===== src/rtl/adc_frame_align_if.sv =====
// rtl/adc_frame_align_if.sv - control, status and ISERDES word bundle for adc_frame_align
interface adc_frame_align_if #(
    parameter int NLANES = 8,
    parameter int SERW   = 6,
    parameter int CNTW   = 8
);
    logic                       start;
    logic [SERW-1:0]            FR;
    logic [NLANES*SERW-1:0]     DIN;
    logic                       ins_clr;
    logic                       BS;
    logic                       busy;
    logic                       locked;
    logic                       fail;
    logic [$clog2(SERW)-1:0]    slips;
    logic [CNTW-1:0]            lost_cnt;
    logic [NLANES*CNTW-1:0]     ins_cnt;

    modport master (
        output start, FR, DIN, ins_clr,
        input  BS, busy, locked, fail, slips, lost_cnt, ins_cnt
    );

    modport slave (
        input  start, FR, DIN, ins_clr,
        output BS, busy, locked, fail, slips, lost_cnt, ins_cnt
    );
endinterface


===== src/rtl/adc_frame_align.sv =====
// rtl/adc_frame_align.sv - bitslip training FSM with lock monitor and per-lane instability counters
module adc_frame_align #(
    parameter int              NLANES  = 8,
    parameter int              SERW    = 6,
    parameter logic [SERW-1:0] FRPAT   = 6'b111000,
    parameter int              SETTLE  = 4,
    parameter int              CHKLEN  = 16,
    parameter int              LOSSMAX = 3,
    parameter int              CNTW    = 8
) (
    input  logic               CLK,
    input  logic               reset,
    adc_frame_align_if.slave   bus
);
    localparam int SW = $clog2(SERW);
    localparam int MW = $clog2(CHKLEN + 1);
    localparam int LW = $clog2(LOSSMAX + 1);
    localparam int TW = $clog2(SETTLE + 1);

    typedef enum logic [2:0] {
        S_IDLE, S_CHECK, S_SLIP, S_SETTLE, S_LOCKED, S_FAIL
    } state_t;

    state_t          state_q, state_d;
    logic [SW-1:0]   slips_q, slips_d;
    logic [MW-1:0]   match_q, match_d;
    logic [LW-1:0]   miss_q, miss_d;
    logic [TW-1:0]   timer_q, timer_d;
    logic [CNTW-1:0] lost_q, lost_d;
    logic            bs_q, bs_d;
    logic            busy_q, busy_d;
    logic            locked_q, locked_d;
    logic            fail_q, fail_d;
    logic            fr_match;

    assign fr_match = (bus.FR == FRPAT);

    always_ff @(posedge CLK or posedge reset) begin
        if (reset) begin
            state_q  <= S_IDLE;
            slips_q  <= '0;
            match_q  <= '0;
            miss_q   <= '0;
            timer_q  <= '0;
            lost_q   <= '0;
            bs_q     <= 1'b0;
            busy_q   <= 1'b0;
            locked_q <= 1'b0;
            fail_q   <= 1'b0;
        end else begin
            state_q  <= state_d;
            slips_q  <= slips_d;
            match_q  <= match_d;
            miss_q   <= miss_d;
            timer_q  <= timer_d;
            lost_q   <= lost_d;
            bs_q     <= bs_d;
            busy_q   <= busy_d;
            locked_q <= locked_d;
            fail_q   <= fail_d;
        end
    end

    always_comb begin
        state_d = state_q;
        slips_d = slips_q;
        match_d = match_q;
        miss_d  = miss_q;
        timer_d = timer_q;
        lost_d  = lost_q;
        case (state_q)
            S_IDLE: begin
                if (bus.start) begin
                    state_d = S_CHECK;
                    slips_d = '0;
                    match_d = '0;
                end
            end
            S_CHECK: begin
                if (fr_match) begin
                    if (match_q == MW'(CHKLEN - 1)) begin
                        state_d = S_LOCKED;
                        match_d = '0;
                        miss_d  = '0;
                    end else begin
                        match_d = match_q + MW'(1);
                    end
                end else begin
                    match_d = '0;
                    // Every rotation has been tried once; give up rather than wrap.
                    if (slips_q == SW'(SERW - 1)) begin
                        state_d = S_FAIL;
                    end else begin
                        state_d = S_SLIP;
                    end
                end
            end
            S_SLIP: begin
                slips_d = slips_q + SW'(1);
                timer_d = TW'(SETTLE);
                state_d = S_SETTLE;
            end
            S_SETTLE: begin
                if (timer_q <= TW'(1)) begin
                    state_d = S_CHECK;
                    match_d = '0;
                end else begin
                    timer_d = timer_q - TW'(1);
                end
            end
            S_LOCKED: begin
                if (bus.start) begin
                    state_d = S_CHECK;
                    slips_d = '0;
                    match_d = '0;
                    miss_d  = '0;
                end else if (!fr_match) begin
                    if (miss_q == LW'(LOSSMAX - 1)) begin
                        state_d = S_CHECK;
                        slips_d = '0;
                        match_d = '0;
                        miss_d  = '0;
                        if (!(&lost_q)) begin
                            lost_d = lost_q + CNTW'(1);
                        end
                    end else begin
                        miss_d = miss_q + LW'(1);
                    end
                end else begin
                    miss_d = '0;
                end
            end
            S_FAIL: begin
                if (bus.start) begin
                    state_d = S_CHECK;
                    slips_d = '0;
                    match_d = '0;
                end
            end
            default: state_d = S_IDLE;
        endcase
    end

    // Flags are decoded from the next state so they line up with the state register.
    always_comb begin
        bs_d     = (state_d == S_SLIP);
        busy_d   = (state_d == S_CHECK) || (state_d == S_SLIP) || (state_d == S_SETTLE);
        locked_d = (state_d == S_LOCKED);
        fail_d   = (state_d == S_FAIL);
    end

    assign bus.BS       = bs_q;
    assign bus.busy     = busy_q;
    assign bus.locked   = locked_q;
    assign bus.fail     = fail_q;
    assign bus.slips    = slips_q;
    assign bus.lost_cnt = lost_q;

    for (genvar i = 0; i < NLANES; i++) begin : g_lane
        logic [SERW-1:0] prev_q;
        logic [CNTW-1:0] ins_q;

        always_ff @(posedge CLK or posedge reset) begin
            if (reset) begin
                prev_q <= '0;
                ins_q  <= '0;
            end else begin
                prev_q <= bus.DIN[SERW*i +: SERW];
                if (bus.ins_clr) begin
                    ins_q <= '0;
                end else if (locked_q && (bus.DIN[SERW*i +: SERW] != prev_q) && !(&ins_q)) begin
                    ins_q <= ins_q + CNTW'(1);
                end
            end
        end

        assign bus.ins_cnt[CNTW*i +: CNTW] = ins_q;
    end
endmodule

===== src/flat_wrapper.sv =====
// flat-port wrapper written by rule: the top's interface ports become plain ports
module adc_frame_align_flat 
#(
    parameter int              NLANES  = 8,
    parameter int              SERW    = 6,
    parameter logic [SERW-1:0] FRPAT   = 6'b111000,
    parameter int              SETTLE  = 4,
    parameter int              CHKLEN  = 16,
    parameter int              LOSSMAX = 3,
    parameter int              CNTW    = 8
)
  (CLK, reset, bus_start, bus_FR, bus_DIN, bus_ins_clr, bus_BS, bus_busy, bus_locked, bus_fail, bus_slips, bus_lost_cnt, bus_ins_cnt);
  adc_frame_align_if #(.NLANES(NLANES), .SERW(SERW), .CNTW(CNTW)) bus_i ();
  input  logic CLK;
  input  logic reset;
  input wire logic [$bits(bus_i.start)-1:0] bus_start;
  input wire logic [$bits(bus_i.FR)-1:0] bus_FR;
  input wire logic [$bits(bus_i.DIN)-1:0] bus_DIN;
  input wire logic [$bits(bus_i.ins_clr)-1:0] bus_ins_clr;
  output wire logic [$bits(bus_i.BS)-1:0] bus_BS;
  output wire logic [$bits(bus_i.busy)-1:0] bus_busy;
  output wire logic [$bits(bus_i.locked)-1:0] bus_locked;
  output wire logic [$bits(bus_i.fail)-1:0] bus_fail;
  output wire logic [$bits(bus_i.slips)-1:0] bus_slips;
  output wire logic [$bits(bus_i.lost_cnt)-1:0] bus_lost_cnt;
  output wire logic [$bits(bus_i.ins_cnt)-1:0] bus_ins_cnt;
  assign bus_i.start = bus_start;
  assign bus_i.FR = bus_FR;
  assign bus_i.DIN = bus_DIN;
  assign bus_i.ins_clr = bus_ins_clr;
  assign bus_BS = bus_i.BS;
  assign bus_busy = bus_i.busy;
  assign bus_locked = bus_i.locked;
  assign bus_fail = bus_i.fail;
  assign bus_slips = bus_i.slips;
  assign bus_lost_cnt = bus_i.lost_cnt;
  assign bus_ins_cnt = bus_i.ins_cnt;
  adc_frame_align #(.NLANES(NLANES), .SERW(SERW), .FRPAT(FRPAT), .SETTLE(SETTLE), .CHKLEN(CHKLEN), .LOSSMAX(LOSSMAX), .CNTW(CNTW)) u_core (.CLK(CLK), .reset(reset), .bus(bus_i));
endmodule

===== config.mk =====
export PLATFORM = ihp-sg13g2
export DESIGN_NAME = adc_frame_align_flat
export DESIGN_NICKNAME = d
export VERILOG_FILES = /design/src/rtl/adc_frame_align_if.sv /design/src/rtl/adc_frame_align.sv /design/src/flat_wrapper.sv
export SDC_FILE = /design/constraint.sdc
export NUM_CORES = 1
export LEC_CHECK = 0
export ABC_AREA = 1
export BUFFER_PORTS_ARGS = -buffer_cell sg13g2_buf_2
export CAP_MARGIN = 20
export CORE_MARGIN = 20
export CORE_UTILIZATION = 30
export CTS_CLUSTER_DIAMETER = 150
export DETAILED_ROUTE_END_ITERATION = 12
export PLACE_DENSITY_LB_ADDON = 0.1
export SETUP_SLACK_MARGIN = 0.05
export SLEW_MARGIN = 20
export SYNTH_ARGS = -nofsm -noshare
export SYNTH_HDL_FRONTEND = slang
export SYNTH_SLANG_ARGS = --single-unit
export TNS_END_PERCENT = 10

===== constraint.sdc =====
create_clock -name CLK -period 5.4 [get_ports CLK]
set_clock_uncertainty 0.15 [all_clocks]
set_input_delay 1.08 -clock CLK [delete_from_list [all_inputs] [get_ports CLK]]
set_output_delay 1.08 -clock CLK [all_outputs]
set_load 0.01 [all_outputs]

### Word-level counts from Yosys, hierarchy flattened

Index checks and enable logic that the tools add are counted.

| cells by class | value |
|---|---|
| add/sub/neg operators | 13 |
| magnitude comparators | 1 |
| equality and inequality tests | 29 |
| mux-type cells | 46 |
| bitwise logic cells | 3 |
| reductions and logical operators | 54 |

Operator list:

| cell | number |
|---|---|
| two-way mux 8 bit | 16 |
| adder 8 x 1 -> 8 bit (second input constant) | 9 |
| AND reduction 8 bit | 9 |
| inequality test 6 bit | 8 |
| two-way mux 3 bit | 13 |
| two-way mux 5 bit | 7 |
| case mux 5 bit (4 select lines) | 1 |
| nonzero test 2 bit | 10 |
| logical AND 1 bit | 16 |
| equality test 3 bit (second input constant) | 5 |
| case mux 3 bit (5 select lines) | 1 |
| equality test 3 x 2 -> 1 bit (second input constant) | 4 |
| two-way mux 2 bit | 5 |
| AND reduction 5 bit | 2 |
| case mux 3 bit (3 select lines) | 1 |
| zero test 1 bit | 8 |
| inequality test 2 x 1 -> 1 bit (second input constant) | 4 |
| equality test 3 x 1 -> 1 bit (second input constant) | 2 |
| equality test 6 bit (second input constant) | 1 |
| case mux 3 bit (2 select lines) | 1 |
| adder 5 x 1 -> 5 bit (second input constant) | 1 |
| equality test 5 x 4 -> 1 bit (second input constant) | 1 |
| case mux 2 bit (2 select lines) | 1 |
| AND reduction 4 bit | 1 |
| other kinds (16) | 19 |

| word-level totals | value |
|---|---|
| register bits after elaboration | 140 |
| input port bits | 58 |
| output and inout bits | 79 |
| logic and storage cells | 172 |

### Longest topological paths before layout

Gate-level depths: netlist of the first run.

| logic depth | value |
|---|---|
| word-level depth | 8 |
| mapped depth | 12 |
| depth with buffers taken out | 11 |

### Worst setup path before layout of the first run

Ideal clock, no wire load.

| timing | value |
|---|---|
| kind | input port to flip-flop |
| start point | input port bus_DIN[0] |
| end point | register u_core.g_lane[0].ins_q[5] |
| library setup time | 0.118 ns |
| arrival time | 1.706 ns |
| data required time | 5.132 ns |
| slack | 3.426 ns |
| cell stages on the path | 10 |
| buffers on the path | 1 |
| path through | inv_1 o21ai_1 nor2_1 nor2b_1 nor2b_1 buf_1 nand2_2 nand2_1 nand2_1 nand2_1 |

| between the ends | value |
|---|---|
| longest elaborated chain between the ends | 4 |

RTL lines:

| element | RTL line | source |
|---|---|---|
| from (decl) | flat_wrapper.sv:18 | `input wire logic [$bits(bus_i.DIN)-1:0] bus_DIN;` |
| inequality test 6 bit | adc_frame_align.sv:171 | `end else if (locked_q && (bus.DIN[SERW*i +: SERW] != prev_q) && !(&ins_q)) begin` |
| logical AND 1 bit (2 in a row) | adc_frame_align.sv:171 |  |
| nonzero test 2 bit (no line) | n/a |  |
| to (signal assigned) | adc_frame_align.sv:172 | `ins_q <= ins_q + CNTW'(1);` |
| to (decl) | adc_frame_align.sv:161 | `logic [CNTW-1:0] ins_q;` |

No other way between the ends.
A chain may end at the register's enable or synchronous reset.

==> results of run 1 <==
-- metrics by stage --
stage	hold slack (ps)	instance area [um^2]	power (mW)	utilization (%)
after floorplan	104	13000	1.64	-
after global placement	121	14300	1.71	33.7
after detailed placement	123	14300	1.71	33.7
after CTS	132	15900	2.99	37.4
after global routing	156	15900	3.06	37.4
final	128	15900	2.96	37.4
-- cells by family after synthesis --
logic type,after synthesis,share of synthesized area (%)
buf+inv,130,6.76
flops,140,52.7
compound gates,47,3.30
simple gates,513,32.6
xor+xnor,42,4.68
-- state kept, by name, indices dropped and copies added (netlist names), 2 cells and up --
register,flops
u_core.state_q,3
u_core.g_lane.ins_q,64
u_core.match_q,5
u_core.g_lane.prev_q,48
u_core.bus.slips,3
u_core.bus.lost_cnt,8
u_core.miss_q,2
u_core.timer_q,3
-- worst paths after layout --
kind                                            from                          to  slack (ps)  cells after the start
min                                u_core.match_q[4]           u_core.match_q[4]         130                      1
min reg2reg                        u_core.match_q[4]           u_core.match_q[4]         130                      1
min in group asynchronous                      reset  u_core.g_lane[6].prev_q[3]         940                      2
max in group CLK                         bus_ins_clr   u_core.g_lane[6].ins_q[3]        3330                      9
max                                            reset   u_core.g_lane[6].ins_q[6]        3200                      6
max reg2reg                u_core.g_lane[7].ins_q[0]   u_core.g_lane[7].ins_q[2]        3810                      7
-- worst max-delay path: cells and delay by family --
family	cells	cell delay (ps)
buf+inv	6	1150
-- where the power goes --
group          switching [mW]  internal (mW)
Sequential             0.0291           1.47
Clock                   0.378          0.884
Combinational           0.115         0.0821
Total                   0.523           2.43
-- layer usage --
layer	part of all wire [%]	routed length, um	GRT usage, %	up-vias
Metal5	0	0	0	-
Metal4	0.41	107	0	0
Metal3	47	12400	9.91	28
Metal2	52	13800	13.3	2506
Metal1	-	-	-	3311
-- cells in the final DEF, fill, tap and decap left out, types with 2 or more instances in the layout --
cell	n
a21oi_1	27
xor2_1	24
dfrbpq_1	140
nor2b_1	19
nand2b_1	20
buf_16	16
buf_2	136
nand3_1	84
buf_1	42
nand2_2	12
nor3_1	24
xnor2_1	18
o21ai_1	19
inv_4	2
nor3_2	8
nand4_1	26
nand3b_1	2
or2_1	2
nor2b_2	3
nand2_1	220
nor2_1	90
buf_8	33
inv_1	121
-- area by class of cell --
type	instances	area, um^2	share of cell area [%]
flip-flops and latches	140	6860	43.2
multi-input cells	602	5280	33.3
repair buffers	178	1540	9.70
clock buffers	49	1500	9.48
inverters	111	615	3.88
clock inverters	12	65.3	0.412
==> flow_summary_export.csv, run 1 <==
group,metric,value,unit
final_layout,syn_to_final_growth,21.8,%
clock_network,clockRootBuffer,"buf_8",
place,pre_cts_slack,2780,ps
clock_network,cts_setup_buffers,0,
sta,fmax,455,MHz
critical_path,worstSetupPathType,"in -> async",
yosys,syn-cell-area,0.0130,mm^2
power_and_ir_drop,ir_worst_vdd,2.56,mV
detailed_routing,via_count,5845,
sta,drv_slew,0,
yosys,synth_fp_nets,930,
die,io_pins,137,
die,start_util,30.7,%
sta,drv_fanout,1,
sta,slew_headroom,86.0,%
detailed_routing,drc,0,
die,n_tap_cell,0,
critical_path,critPathMaxStageDelay,240,ps
sta,worst_slack,3200,ps
yosys,synth_cell_types,28,
run_status,status,"finished with violations",
power_and_ir_drop,p_leak,1730,nW
detailed_routing,wl_per_cell,24.0,um
yosys,synth_seq_cells,140,
detailed_routing,drt-initial-drc-count,183,
grt,grt_pass1_vias,6270,
final_layout,final_cells,1092,
die,die_h,248,um
critical_path,crit_chain,"buf_2 -> inv_1 -> buf_1 -> buf_1 -> buf_1 -> buf_1",
place,place_inst,1031,
clock_network,cts_tree,"built",
sta,rsz0062_at_grt,"false",
yosys,synth_most_common_cell,"nand2_1",
yosys,yosysTopAreaCellShare,52.7,%
clock_network,postCtsHoldBufs,0,
final_layout,diodes,0,
place,hpwl,20400,um
die,die_area,0.0617,mm^2
yosys,yosys_warnings,1,
final_layout,n_fill_cell,2769,
detailed_routing,viasPerCell,5.35,
sta,final.setup.tns,0,ps
yosys,synth_common_cells,"220 x nand2_1, 140 x dfrbpq_1, 109 x inv_1",
grt,grt_usage,5.71,%
clock_network,clk_latency,370,ps
detailed_routing,dr.pass1.iters,4,
die,die_x,248,um
grt,antenna_found_initial,0,
detailed_routing,ant_nets,0,
sta,worstMarginPinSlew,350,ps
yosys,synthCells,872,
grt,grt_pass1_wl,41000,um
grt,grt_overflow,0,
clock_network,cts.path.max_buffers,3,
sta,fin_crit,2200,ps
die,core.rowCount,54,
clock_network,clk_pin_slew,30,ps
sta,setup_viol,0,
die,coreArea,0.0424,mm^2
place,gp_congestion,0.517,
critical_path,path_max_fanout,8,
final_layout,final_nets,1140,
flow_run,cap_violations,0,
grt,grt_max_degree,17,
clock_network,cts.repair.resized,0,
detailed_routing,drt_wl_total,26300,um
sta,min_period_over_period,40.7,%
place,io_buffers,136,
yosys,synth_area_per_cell,14.9,um^2
power_and_ir_drop,p_per_area,186,mW/mm^2
yosys,yosysTopAreaCell,"dfrbpq_1",
yosys,ys.flop_type,"dfrbpq_1",
critical_path,cp-end-kind,"async pin",
worst_hold_path,min_path_type,"reg -> reg",
clock_network,cts.sinks,140,
final_layout,drive_gt1_share,19.4,%
critical_path,cpMostUsedCell,"buf_1",
yosys,yosysSeqAreaShare,52.7,%
run_status,violations,"fanout limit",
critical_path,arrival,2240,ps
clock_network,cts_made_buffers,49,
critical_path,start_kind,"primary input",
critical_path,slowest_stage,"buf_1",
yosys,synthTopCellsByArea,"dfrbpq_1 53%, nand2_1 12%, nand3_1 5.9%",
critical_path,crit_required,5440,ps
sta,hold_viol,0,
clock_network,htreeDepth,5,
(Power assumes the default switching activity.)
==> run 2: changes to the inputs <==
- clock period: 5.4 -> 2 ns (I/O delays scaled with it)
==> flow_summary_export.csv, run 2 (synthesis results as in run 1) <==
group,metric,value,unit
power_and_ir_drop,p_leak,1690,nW
grt,antenna_found_initial,0,
final_layout,syn_to_final_growth,28.5,%
clock_network,cts_tree,"built",
critical_path,reg2reg_from,"u_core.g_lane[1].ins_q[0]",
critical_path,start_kind,"primary input",
final_layout,final_nets,1198,
critical_path,cp-end-kind,"register",
die,core.rowCount,54,
sta,drv_slew,0,
detailed_routing,drt-initial-drc-count,204,
die,die_h,248,um
place,hpwl,20200,um
clock_network,cts.path.max_buffers,3,
grt,grt_max_degree,17,
sta,fin_crit,1620,ps
detailed_routing,drc,0,
sta,hold_viol,0,
critical_path,critPathMaxStageDelay,360,ps
grt,grt_pass1_wl,42800,um
critical_path,crit_required,2100,ps
final_layout,utilization,39.4,%
sta,setup_viol,0,
sta,rsz0062_at_grt,"false",
worst_hold_path,holdPathStages,2,
sta,fmax,618,MHz
die,io_pins,137,
worst_hold_path,holdPathEnd,"u_core.g_lane[0].ins_q[7]",
detailed_routing,dr.pass1.iters,4,
worst_hold_path,min_path_type,"in -> reg",
place,io_buffers,136,
die,coreArea,0.0424,mm^2
critical_path,startpoint,"bus_DIN[0]",
sta,hold_ws,53.9,ps
flow_run,cap_violations,0,
grt,grt_usage,5.95,%
sta,final.setup.tns,0,ps
sta,worst_slack,382,ps
final_layout,diodes,0,
clock_network,htreeDepth,5,
critical_path,reg2reg_depth,7,
grt,grt_pass1_vias,6715,
detailed_routing,drt_wl_total,27000,um
detailed_routing,viasPerCell,5.29,
die,die_area,0.0617,mm^2
run_status,violations,"fanout limit",
critical_path,cpMostUsedCell,"nand2_1",
place,gp_congestion,0.522,
clock_network,clk_latency,370,ps
critical_path,r2r_setup_slack,460,ps
sta,slew_headroom,87.8,%
clock_network,cts.sinks,140,
final_layout,layout_commonest_cell,"nand2_1",
final_layout,largest-register,"u_core.g_lane.ins_q",
die,die_x,248,um
sta,worstMarginPinSlew,305,ps
power_and_ir_drop,p_per_area,483,mW/mm^2
sta,drv_fanout,1,
final_layout,drive_gt1_share,18.8,%
critical_path,worstSetupPathType,"in -> reg",
critical_path,slowest_stage,"dlygate4sd3_1",
place,pre_cts_slack,370,ps
critical_path,arrival,1720,ps
sta,min_period_over_period,80.9,%
final_layout,final_cell_mix,"220 x nand2_1, 140 x dfrbpq_1, 139 x buf_2",
critical_path,path_max_fanout,8,
die,n_tap_cell,0,
worst_hold_path,worstHoldStart,"bus_ins_clr",
detailed_routing,ant_nets,0,
critical_path,timing.rr.end,"u_core.g_lane[1].ins_q[3]",
clock_network,clockRootBuffer,"buf_8",
clock_network,clk_pin_slew,30,ps
detailed_routing,wl_per_cell,23.5,um
final_layout,final_cells,1150,
place,place_inst,1041,
detailed_routing,via_count,6088,
critical_path,crit_chain,"dlygate4sd3_1 -> buf_2 -> inv_1 -> nand2_1 -> nand2_1 -> nor2_1 -> nor2b_1 -> nor2b_1 -> nand2_2 -> nand2_1 -> nand2_1 -> nand2_1",
clock_network,cts_setup_buffers,0,
die,start_util,30.7,%
run_status,status,"finished with violations",
clock_network,cts_made_buffers,49,
power_and_ir_drop,ir_worst_vdd,15.2,mV
final_layout,largest_register_ff_count,64,
grt,grt_overflow,0,
==> run 2: cell types whose count changed in the layout (fill, tap and decap cells not counted) <==
cell,delta
buf_1,+7
buf_2,+3
dlygate4sd3_1,+48
inv_1,-1
inv_4,+1
==> run 2: layout make-up <==
cell class / count / area [um^2]
clock inverter: 12 / 65.3
timing repair buffer: 236 / 2400
fill: 2724 / 25700
inverter: 111 / 621
multi-input combinational: 602 / 5280
clock buffer: 49 / 1500
sequential: 140 / 6860
==> run 2: per-stage QoR <==
step | total power [mW] | area, um^2
after detailed placement | 4.61 | 14400
final | 8.08 | 16700
after global placement | 4.61 | 14400
after global routing | 8.41 | 16700
after CTS | 8.16 | 16700
after floorplan | 4.41 | 13000
==> run 2: power by group <==
part / internal, mW / switching, mW / total (mW)
sequential: 3.96 / 0.0790 / 4.04
combinational: 0.274 / 0.319 / 0.593
clock: 2.39 / 1.06 / 3.45
==> run 2: repair_timing <==
item / 4_1_cts / 5_1_grt
endpoints found under the hold margin: 48 / 0
resized for setup: 0 / 0
hold buffers: 48 / 0
setup endpoints to repair: 0 / 0
==> run 2: worst max-delay path by stage <==
stage | end | slack [ps] | cells after the start
final | u_core.g_lane[0].ins_q[4] | 380 | 12
after global routing | u_core.g_lane[0].ins_q[4] | 260 | 12
after CTS | u_core.g_lane[0].ins_q[4] | 370 | 12
after detailed placement | u_core.g_lane[0].ins_q[4] | 370 | 10
after global placement | u_core.g_lane[0].ins_q[5] | 410 | 11
after floorplan | u_core.bus.BS | 630 | 1
==> run 2: worst max-delay path: cells and delay by family <==
kind | cells | cell delay, ps
buffers and inverters | 3 | 490
AND/OR/NAND/NOR | 9 | 840
==> run 2: routing by layer <==
metal,part of all wire (%),global-route usage (%),wire length [um]
Metal5,0,0,0
Metal3,48,10.5,13000
Metal4,0.19,0,52
Metal2,52,13.6,13900
==> run 3: changes to the inputs <==
- ABC_AREA: 1 -> 0
- clock period: 2 -> 1.6 ns (I/O delays scaled with it)
==> flow_summary_export.csv, run 3 <==
group,metric,value,unit
detailed_routing,wl_metal2,13600,um
final_layout,diodes,0,
detailed_routing,ant_nets,0,
yosys,synth_area_per_cell,18.8,um^2
detailed_routing,drt_wl_total,25300,um
clock_network,cts_tree,"built",
critical_path,arrival,1650,ps
place,io_buffers,136,
detailed_routing,dr.pass1.iters,4,
sta,fin_crit,1560,ps
yosys,syn-cell-area,0.0120,mm^2
detailed_routing,wl_metal3,11500,um
yosys,synth_most_common_cell,"dfrbpq_1",
clock_network,cts.sinks,140,
power_and_ir_drop,ir_worst_vdd,16.3,mV
critical_path,crit_required,1700,ps
die,coreArea,0.0393,mm^2
critical_path,worstSetupPathType,"in -> reg",
sta,worst_slack,44.1,ps
yosys,ys.flop_type,"dfrbpq_1",
sta,fmax,643,MHz
critical_path,start_kind,"primary input",
yosys,yosys_warnings,1,
final_layout,final_nets,972,
place,gp_congestion,0.528,
run_status,status,"finished with violations",
grt,grt_usage,5.79,%
clock_network,cts_made_buffers,49,
sta,min_period_over_period,97.2,%
critical_path,path_max_fanout,6,
final_layout,multi_input_area,0.00476,mm^2
die,die_area,0.0578,mm^2
critical_path,cp-end-kind,"register",
power_and_ir_drop,p_leak,1570,nW
clock_network,clk_latency,380,ps
final_layout,layout_commonest_cell,"buf_2",
die,core.rowCount,52,
clock_network,htreeDepth,5,
place,hpwl,18900,um
sta,worstMarginPinSlew,417,ps
yosys,synth_seq_cells,140,
detailed_routing,drt-initial-drc-count,215,
die,start_util,30.6,%
sta,slew_headroom,83.4,%
final_layout,drive_gt1_share,22.8,%
grt,grt_pass1_wl,39000,um
grt,grt_max_degree,17,
grt,grt_overflow,0,
sta,drv_fanout,1,
yosys,yosysTopAreaCellShare,57.0,%
clock_network,clockRootBuffer,"buf_8",
sta,hold_viol,0,
worst_hold_path,min_path_type,"in -> reg",
flow_run,cap_violations,0,
die,n_tap_cell,0,
final_layout,n_fill_cell,2400,
grt,grt_pass1_vias,5725,
place,pre_cts_slack,-9.48,ps
grt,antenna_found_initial,0,
sta,setup_viol,0,
detailed_routing,dr_wl_metal4,158,um
final_layout,syn_to_final_growth,32.7,%
run_status,violations,"fanout limit",
detailed_routing,viasPerCell,5.76,
yosys,synth_fp_nets,698,
yosys,yosysTopAreaCell,"dfrbpq_1",
yosys,synth_cell_types,32,
sta,drv_slew,0,
final_layout,largest-register,"u_core.g_lane.ins_q",
clock_network,cts.path.max_buffers,3,
die,die_h,240,um
final_layout,largest_register_ff_count,64,
detailed_routing,drc,0,
sta,rsz0062_at_grt,"true",
yosys,synth_common_cells,"140 x dfrbpq_1, 59 x nor2_1, 46 x xor2_1",
power_and_ir_drop,p_per_area,629,mW/mm^2
detailed_routing,wl_per_cell,27.3,um
clock_network,clk_pin_slew,30,ps
die,io_pins,137,
detailed_routing,via_count,5325,
final_layout,layout.area.seq,0.00686,mm^2
yosys,synthTopCellsByArea,"dfrbpq_1 57%, xor2_1 5.5%, mux2_1 4.5%",
sta,final.setup.tns,0,ps
die,die_x,240,um
yosys,synthCells,640,
final_layout,final_cell_mix,"146 x buf_2, 140 x dfrbpq_1, 59 x nor2_1",
yosys,yosysSeqAreaShare,57.0,%
## run 3: routing by layer
metal   global-route usage, %  vias up  part of all wire [%]
Metal5                      0        -                     0
Metal4                 0.0376        0                  0.63
Metal3                   9.54       28                    45
Metal2                   14.1     2435                    54
Metal1                      -     2862                     -
## run 3: repair_timing
| action | in CTS | in global routing |
|---|---|---|
| hold buffers | 48 | 1 |
| resized for setup | 0 | 6 |
| endpoints found under the hold margin | 48 | 1 |
| setup endpoints to repair | 0 | 23 |
| setup buffers | 0 | 3 |
## run 3: worst max-delay path, cell delays in order
cell	delay, ps
dlygate4sd3_1	350
buf_2	80
xor2_1	110
nor4_1	80
a221oi_1	350
nand4_1	190
mux2_1	170
## run 3: final timing paths
kind                                            from  slack [ps]  cells past startpoint                    endpoint
setup / recovery                         bus_DIN[44]          40                      7   u_core.g_lane[7].ins_q[3]
hold / removal                           bus_DIN[24]         100                      2  u_core.g_lane[4].prev_q[0]
setup reg to reg           u_core.g_lane[4].ins_q[0]         120                      5   u_core.g_lane[4].ins_q[5]
hold reg to reg                    u_core.match_q[4]         120                      1           u_core.match_q[4]
max in group asynchronous                      reset         770                      4   u_core.g_lane[1].ins_q[3]
min in group asynchronous                      reset         160                      3   u_core.g_lane[7].ins_q[6]
## run 3: final cells by class
type                       instances  area share (%)
clock buffer                      49            9.41
clock inverter                    12           0.409
inverter                          39            1.37
multi-input combinational        432            29.8
sequential                       140            42.9
timing repair buffer             252            16.1
## run 3: cell families after synthesis
group	count (synthesis)	share of synthesized area, %
AO/OA/AOI/OAI	86	7.56
XOR/XNOR	62	7.47
flip-flops	140	57.0
AND/OR/NAND/NOR	254	19.7
buffers and inverters	68	3.78
multiplexers	30	4.52
## run 3: metrics by stage
step	util, %	std cells	hold slack (ps)	power, mW	instance area [um^2]
after floorplan	-	640	104	5.50	12000
after global placement	34.5	811	120	5.75	13600
after detailed placement	34.5	811	121	5.76	13600
after CTS	40.4	920	0.881	10.1	15900
after global routing	40.6	924	51.5	10.4	16000
final	40.6	924	102	10.0	16000
## run 3: power by group
| part | switching [mW] | internal, mW |
|---|---|---|
| registers | 0.0954 | 4.93 |
| clock network | 1.27 | 2.98 |
| logic | 0.408 | 0.362 |
| total | 1.77 | 8.28 |
